[src/rtl/i2c_regbank_pkg.sv]
// Shared definitions for the multi-address I2C slave register bank:
// transfer-phase encoding and constant helpers used to size pointers/indices.
package i2c_regbank_pkg;

  // Transfer phase of the slave after an address match
  typedef enum logic [1:0] {
    ST_IDLE  = 2'd0,  // no active transfer addressed to us
    ST_PTR   = 2'd1,  // write transfer, next byte is the register pointer
    ST_WRITE = 2'd2,  // write transfer, bytes go into the register bank
    ST_READ  = 2'd3   // read transfer, bytes come out of the register bank
  } state_t;

  // Ceiling log2; returns 0 for values <= 1
  function automatic int clog2(input int value);
    int r;
    for (r = 0; (1 << r) < value; r++) begin
    end
    return r;
  endfunction

  // Clamp a width to at least one bit
  function automatic int max1(input int value);
    return (value < 1) ? 1 : value;
  endfunction

endpackage

[src/rtl/i2c_addr_match.sv]
// Combinational priority matcher: compares an incoming slave address against
// a list of addresses; the lowest matching index wins.
module i2c_addr_match #(
  parameter int ADDRESSLENGTH = 7,
  parameter int ADDRESSNUM    = 2,
  parameter int IDW           = 1
) (
  input  logic [ADDRESSLENGTH-1:0]            i_Address,
  input  logic [ADDRESSLENGTH*ADDRESSNUM-1:0] i_AddressList,
  output logic                                o_Hit,
  output logic [IDW-1:0]                      o_Index
);

  // Scan from the highest index down so the lowest match is the last one assigned
  always_comb begin
    o_Hit   = 1'b0;
    o_Index = '0;
    for (int i = ADDRESSNUM - 1; i >= 0; i--) begin
      if (i_Address == i_AddressList[i*ADDRESSLENGTH +: ADDRESSLENGTH]) begin
        o_Hit   = 1'b1;
        o_Index = IDW'(i);
      end
    end
  end

endmodule

[src/rtl/i2c_slave_regbank.sv]
// Multi-address I2C slave register memory. Each matched slave address owns a
// bank of NBYTES registers addressed through a per-bank auto-incrementing
// pointer. Supports per-byte read-only protection for I2C writes and a
// host-side write port for the sensor core.
module i2c_slave_regbank
  import i2c_regbank_pkg::*;
#(
  parameter int ADDRESSLENGTH = 7,
  parameter int ADDRESSNUM    = 2,
  parameter int NBYTES        = 4,
  localparam int PW           = max1(clog2(NBYTES)),
  localparam int IDW          = max1(clog2(ADDRESSNUM))
) (
  input  logic                                i_Clock,
  input  logic                                i_Reset,
  input  logic                                i_AddrValid,
  input  logic [ADDRESSLENGTH-1:0]            i_DirectionBuffer,
  input  logic                                i_RorW,
  input  logic [ADDRESSLENGTH*ADDRESSNUM-1:0] i_AddressList,
  input  logic [ADDRESSNUM*NBYTES-1:0]        i_ReadOnlyMask,
  input  logic                                i_WrStrobe,
  input  logic [7:0]                          i_InputBuffer,
  input  logic                                i_RdReq,
  input  logic                                i_StopDetected,
  input  logic                                i_HostWrEn,
  input  logic [IDW+PW-1:0]                   i_HostWrAddr,
  input  logic [7:0]                          i_HostWrData,
  output logic                                o_AddressFound,
  output logic [IDW-1:0]                      o_AddressID,
  output logic [7:0]                          o_OutputBuffer,
  output logic                                o_RdValid,
  output logic                                o_WrIgnored,
  output logic [8*NBYTES*ADDRESSNUM-1:0]      o_Data
);

  localparam int NTOT = ADDRESSNUM * NBYTES;
  localparam int BW   = max1(clog2(NTOT));

  state_t           r_state;
  logic             r_found;
  logic [IDW-1:0]   r_id;
  logic [PW-1:0]    r_ptr [ADDRESSNUM];
  logic [7:0]       r_mem [NTOT];
  logic [7:0]       r_out;
  logic             r_rd_valid;
  logic             r_wr_ignored;

  logic             w_hit;
  logic [IDW-1:0]   w_hit_idx;
  logic [PW-1:0]    w_cur_ptr;
  logic [PW-1:0]    w_ptr_inc;
  logic [BW-1:0]    w_cur_idx;
  logic             w_quiet;
  logic             w_data_strobe;
  logic             w_ro;
  logic             w_i2c_we;
  logic [IDW-1:0]   w_host_bank;
  logic [PW-1:0]    w_host_byte;
  logic             w_host_ok;
  logic [BW-1:0]    w_host_idx;
  logic             w_ptr_in_range;

  i2c_addr_match #(
    .ADDRESSLENGTH (ADDRESSLENGTH),
    .ADDRESSNUM    (ADDRESSNUM),
    .IDW           (IDW)
  ) u_match (
    .i_Address     (i_DirectionBuffer),
    .i_AddressList (i_AddressList),
    .o_Hit         (w_hit),
    .o_Index       (w_hit_idx)
  );

  // Pointer of the currently addressed bank and its wrapped successor
  assign w_cur_ptr = r_ptr[r_id];
  assign w_ptr_inc = (w_cur_ptr == PW'(NBYTES - 1)) ? '0 : w_cur_ptr + 1'b1;
  assign w_cur_idx = BW'(r_id) * BW'(NBYTES) + BW'(w_cur_ptr);

  // Byte strobes only act when no START/STOP event preempts them this cycle
  assign w_quiet        = !i_AddrValid && !i_StopDetected;
  assign w_data_strobe  = w_quiet && i_WrStrobe && (r_state == ST_WRITE);
  assign w_ro           = i_ReadOnlyMask[w_cur_idx];
  assign w_i2c_we       = w_data_strobe && !w_ro;
  assign w_ptr_in_range = ({24'd0, i_InputBuffer} < 32'(NBYTES));

  // Host port decode; bank or byte indices beyond the configured size are dropped
  assign w_host_bank = i_HostWrAddr[IDW+PW-1:PW];
  assign w_host_byte = i_HostWrAddr[PW-1:0];
  assign w_host_ok   = i_HostWrEn && (32'(w_host_bank) < 32'(ADDRESSNUM))
                                  && (32'(w_host_byte) < 32'(NBYTES));
  assign w_host_idx  = BW'(w_host_bank) * BW'(NBYTES) + BW'(w_host_byte);

  // Register storage: the I2C write is issued last so it overrides a host write to the same byte
  always_ff @(posedge i_Clock or posedge i_Reset) begin
    if (i_Reset) begin
      for (int i = 0; i < NTOT; i++) begin
        r_mem[i] <= '0;
      end
    end else begin
      if (w_host_ok) begin
        r_mem[w_host_idx] <= i_HostWrData;
      end
      if (w_i2c_we) begin
        r_mem[w_cur_idx] <= i_InputBuffer;
      end
    end
  end

  // Transfer FSM: address match, pointer load, pointer-driven write/read and pulse outputs
  always_ff @(posedge i_Clock or posedge i_Reset) begin
    if (i_Reset) begin
      r_state      <= ST_IDLE;
      r_found      <= 1'b0;
      r_id         <= '0;
      r_out        <= '0;
      r_rd_valid   <= 1'b0;
      r_wr_ignored <= 1'b0;
      for (int i = 0; i < ADDRESSNUM; i++) begin
        r_ptr[i] <= '0;
      end
    end else begin
      r_rd_valid   <= 1'b0;
      r_wr_ignored <= 1'b0;
      if (i_AddrValid) begin
        // (Repeated) START is honoured in every state and beats a same-cycle STOP
        if (w_hit) begin
          r_found <= 1'b1;
          r_id    <= w_hit_idx;
          r_state <= i_RorW ? ST_PTR : ST_READ;
        end else begin
          r_found <= 1'b0;
          r_state <= ST_IDLE;
        end
      end else if (i_StopDetected) begin
        r_found <= 1'b0;
        r_state <= ST_IDLE;
      end else begin
        case (r_state)
          ST_PTR: begin
            if (i_WrStrobe) begin
              if (w_ptr_in_range) begin
                r_ptr[r_id] <= i_InputBuffer[PW-1:0];
              end else begin
                r_ptr[r_id]  <= '0;
                r_wr_ignored <= 1'b1;
              end
              r_state <= ST_WRITE;
            end
          end
          ST_WRITE: begin
            if (i_WrStrobe) begin
              r_wr_ignored <= w_ro;
              r_ptr[r_id]  <= w_ptr_inc;
            end
          end
          ST_READ: begin
            if (i_RdReq) begin
              r_out       <= r_mem[w_cur_idx];
              r_rd_valid  <= 1'b1;
              r_ptr[r_id] <= w_ptr_inc;
            end
          end
          default: begin
          end
        endcase
      end
    end
  end

  // Flatten the register array into the full image seen by the sensor datapath
  for (genvar gi = 0; gi < NTOT; gi++) begin : g_image
    assign o_Data[gi*8 +: 8] = r_mem[gi];
  end

  assign o_AddressFound = r_found;
  assign o_AddressID    = r_id;
  assign o_OutputBuffer = r_out;
  assign o_RdValid      = r_rd_valid;
  assign o_WrIgnored    = r_wr_ignored;

endmodule
[config.mk]
export PLATFORM = ihp-sg13g2
export DESIGN_NAME = i2c_slave_regbank
export DESIGN_NICKNAME = d
export VERILOG_FILES = /design/src/rtl/i2c_regbank_pkg.sv /design/src/rtl/i2c_addr_match.sv /design/src/rtl/i2c_slave_regbank.sv
export SDC_FILE = /design/constraint.sdc
export NUM_CORES = 1
export LEC_CHECK = 0
export ABC_AREA = 1
export BUFFER_PORTS_ARGS = -buffer_cell sg13g2_buf_2
export CORE_UTILIZATION = 52
export CTS_BUF_LIST = sg13g2_buf_4 sg13g2_buf_8
export CTS_CLUSTER_SIZE = 5
export DETAILED_ROUTE_END_ITERATION = 7
export PLACE_DENSITY_LB_ADDON = 0.05
export REMOVE_ABC_BUFFERS = 1
export SYNTH_ARGS = -nofsm -noshare
export SYNTH_HDL_FRONTEND = slang
export SYNTH_SLANG_ARGS = --single-unit
export TNS_END_PERCENT = 10
[constraint.sdc]
create_clock -name i_Clock -period 1.7 [get_ports i_Clock]
set_input_delay 0.085 -clock i_Clock [delete_from_list [all_inputs] [get_ports i_Clock]]
set_output_delay 0.085 -clock i_Clock [all_outputs]
set_load 0.01 [all_outputs]
==> metrics.md <==
| Metric | Value |
|---|---|
| Run status | `finished, violations left` |
| Failing checks | `max-fanout violations` |
| Inserted Clock Buffers | `17` |
| Post-Syn Area | `a little over 10,000 sq um` |
| Layout cell share with drive strength beyond 1 | `approximately 18%` |
| Required time worst endpoint | `~1.8 ns` |
| Worst-Skew Late Latency | `about 0.23 ns` |
| Synth warnings | `1` |
| VDD IR max | `between 10 and 15 mV` |
| Critical path's slowest cell | `dfrbpq_1` |
| Starting Density | `54.04%` |
| WL final | `26.76 mm` |
| Cell mode on critical path | `nand2_1` |
| Type of the worst min-delay path | `in2reg` |
| Tcrit/Tclk final | `between 90 and 100%` |
| Pleak | `between 0.5 and 0.6 uW` |
| Slew @ Worst Pin | `0.2881 ns` |
| Port bufs | `131` |
| CP Capture Type | `register` |
| Largest net degree at the start of global routing | `17` |
| DR vias | `roughly 6,000` |
| Most frequent cells after synthesis | `nand2_1, nand3_1, dfrbpq_1` |
| Worst Hold Path EP | `o_AddressID` |
| Cells after Synth | `791` |
| Clock root cell | `buf_8` |
| Hold path startpoint | `i_AddrValid` |
| FP Rows | `36` |
| Tmin final | `~1.6 ns` |
| Critical Path AT | `approximately 1.7 ns` |
| Clock sinks | `just over 80` |
| First-pass GRT wire length | `41.17 mm` |
| Post CTS Setup Buffer Count | `0` |
| Well Taps | `0` |
| FF-to-FF setup slack | `around 0.14 ns` |
| Buffers & Inverters on Critical Path | `4` |
| Final Hold Vio Count | `0` |
| Global Route Usage Sum | `between 10% and 20%` |
| Layout Nets | `~1,000` |
| Register area share after synthesis | `about two fifths` |
| Distinct cells, synth | `27` |
| Critical path class | `reg2reg` |
| # setup viols final | `0` |
| CP Max Fanout | `8` |
| Die area | `30,900 sq um` |
| DP Cell Count | `between 900 and 1,000` |
| Placer Congestion | `~0.53` |
| Die X | `about 180 um` |
| Post-DP HPWL | `20.88 mm` |
| Cell Count, Final, Fillers Out | `985` |
| Initial DRC count | `about 540` |
| Wire per inst | `~27 um` |
| CORE AREA | `19,070 sq um` |
| Reg-to-Reg End | `o_Data[37]` |
| Die height | `around 180 um` |
| Critical path launch point type | `register` |
| Top-count cell post-synth | `nand2_1` |
| DRC | `0` |
| RSZ-0062 raised after global routing | `true` |
| Main synth FF type | `dfrbpq_1` |
| Reg clk slew, reported paths | `approximately 0.030 ns` |
| Max-fanout violation count | `1` |
| Routed Antenna Nets | `0` |
| Family with the most delay on the worst path | `simple AND/OR/NAND/NOR gates` |
| Dominant cell type by area after synthesis | `dfrbpq_1` |
| Clock tree buffer depth | `2` |
| Largest stage delay, worst path | `roughly 0.18 ns` |
| Area grow syn2layout | `15.54%` |
| Fillers | `1,078` |
| Max-slew headroom | `about nine tenths` |
| H-tree levels | `4` |
| R2r startpoint | `o_AddressID` |
| Vias per Instance | `slightly above 6` |
| Initial antenna violation count | `0` |
| Pins Over Slew Limit | `0` |
| # diodes | `0` |
| Cell Chain, Critical Path | `buf_4 > nand2_2 > nand2_2 > nand2_1 > nand3_1 > nand2_2 > nor3_2 > buf_2 > buf_1 > nand3_1 > buf_2 > nand2_1 > nand2_1 > nand2_1` |
| IO Count | `about 130` |
| CTS tree | `built` |
| Skew final | `around 0.0055 ns` |
| Syn Area/Cell | `about 13 sq um` |
| Flops & latches, synth | `between 80 and 90` |
| Fmax achieved | `approximately 0.64 GHz` |
| R2R depth | `14` |
| Max cap viols | `0` |
| Detailed Routing Iterations Pass 1 | `5` |
| Hold path depth | `2` |
| Setup TNS | `0 ns` |
| GR Overflow Total | `0` |
| Top-area cell type share of the netlist area | `approximately two fifths` |
| Largest cells by area after synthesis | `dfrbpq_1, nand2_1, nand3_1` |
| Vias in the first global route | `6,017` |
| PD cells | `roughly 540 nW/um^2` |
## logic make-up (layout without fill, tap and decap cells)
| logic type | count (synthesis) | count (layout) | synth area share, % |
|---|---|---|---|
| flops | 82 | 82 | 38.97 |
| buf+inv | 106 | 300 | 10.21 |
| mux | 8 | 8 | 1.408 |
| xor+xnor | 12 | 12 | 1.690 |
| compound gates | 88 | 88 | 7.955 |
| simple gates | 495 | 495 | 39.76 |
## area by class of cell
cell class	instances	area [sq um]	area share (%)
sequential	82	4017	33.73
clock inverter	14	76.20	0.6399
timing repair buffer	221	1874	15.74
multi-input combinational	603	5244	44.03
inverter	48	297.6	2.498
clock buffer	17	401.0	3.367
## sequential cells by signal (all words and copies together) (netlist names)
register,cells
o_OutputBuffer,8
o_Data,64
r_state,2
o_WrIgnored,1
r_ptr,4
o_RdValid,1
o_AddressID,1
o_AddressFound,1
## power by group
part / total [uW] / internal, uW / switching [uW]
Sequential: 3320 / 3110 / 204
Combinational: 1860 / 736 / 1120
Clock: 1310 / 753 / 559
Total: 6490 / 4600 / 1880
## timing repair
item / CTS / global route
resized for setup: 0 / 9
hold buffers: 0 / 0
setup endpoints to repair: 0 / 27
## cell usage in the layout, fill, tap and decap left out, types with 23 or more instances in the layout
cell type	synthesis	final
buf_1	27	75
buf_2	5	145
nand2b_1	35	34
nand3_1	94	94
nor2b_1	23	23
nand4_1	51	51
nand2_1	259	259
o21ai_1	39	39
dfrbpq_1	82	82
a21oi_1	41	41
inv_1	40	54
## worst reg2reg max path: stages (launching register included)
cell      delay (ns)
dfrbpq_1        0.18
buf_4           0.13
nand2_2         0.08
nand2_2         0.09
nand2_1         0.06
nand3_1         0.06
nand2_2         0.06
nor3_2          0.08
buf_2           0.13
buf_1           0.11
nand3_1         0.15
buf_2           0.16
nand2_1         0.04
nand2_1         0.06
nand2_1         0.04
## worst max-delay path by stage
stage / start / endpoint / slack (ns) / depth (start not counted)
floorplan: o_AddressID / o_Data[40] / -1.57 / 10
global placement: o_AddressID / o_Data[32] / 0.19 / 14
detailed placement: o_AddressID / o_Data[59] / 0.11 / 13
CTS: o_AddressID / o_Data[59] / 0.10 / 13
global route: o_AddressID / o_Data[36] / -0.009 / 13
finish: o_AddressID / o_Data[37] / 0.14 / 14
## metal layers
metal   wire length [um]  track usage, %
Metal4              1308         0.08767
Metal5                37               0
Metal3             12270           18.95
Metal2             13140           29.35
## stage by stage
step	utilization, %	hold slack, ns	cell area [sq um]	setup slack (ns)	total power [uW]
finish	62.44	0.04630	11910	0.1362	6486
global route	62.44	0.03979	11910	-0.008904	6806
CTS	62.34	0.03590	11890	0.1006	6503
detailed placement	59.84	0.2809	11410	0.1116	5184
global placement	59.84	0.2815	11410	0.1929	5151
floorplan	-	0.1648	9553	-1.574	4314
Power figures use the tool's default switching activity.
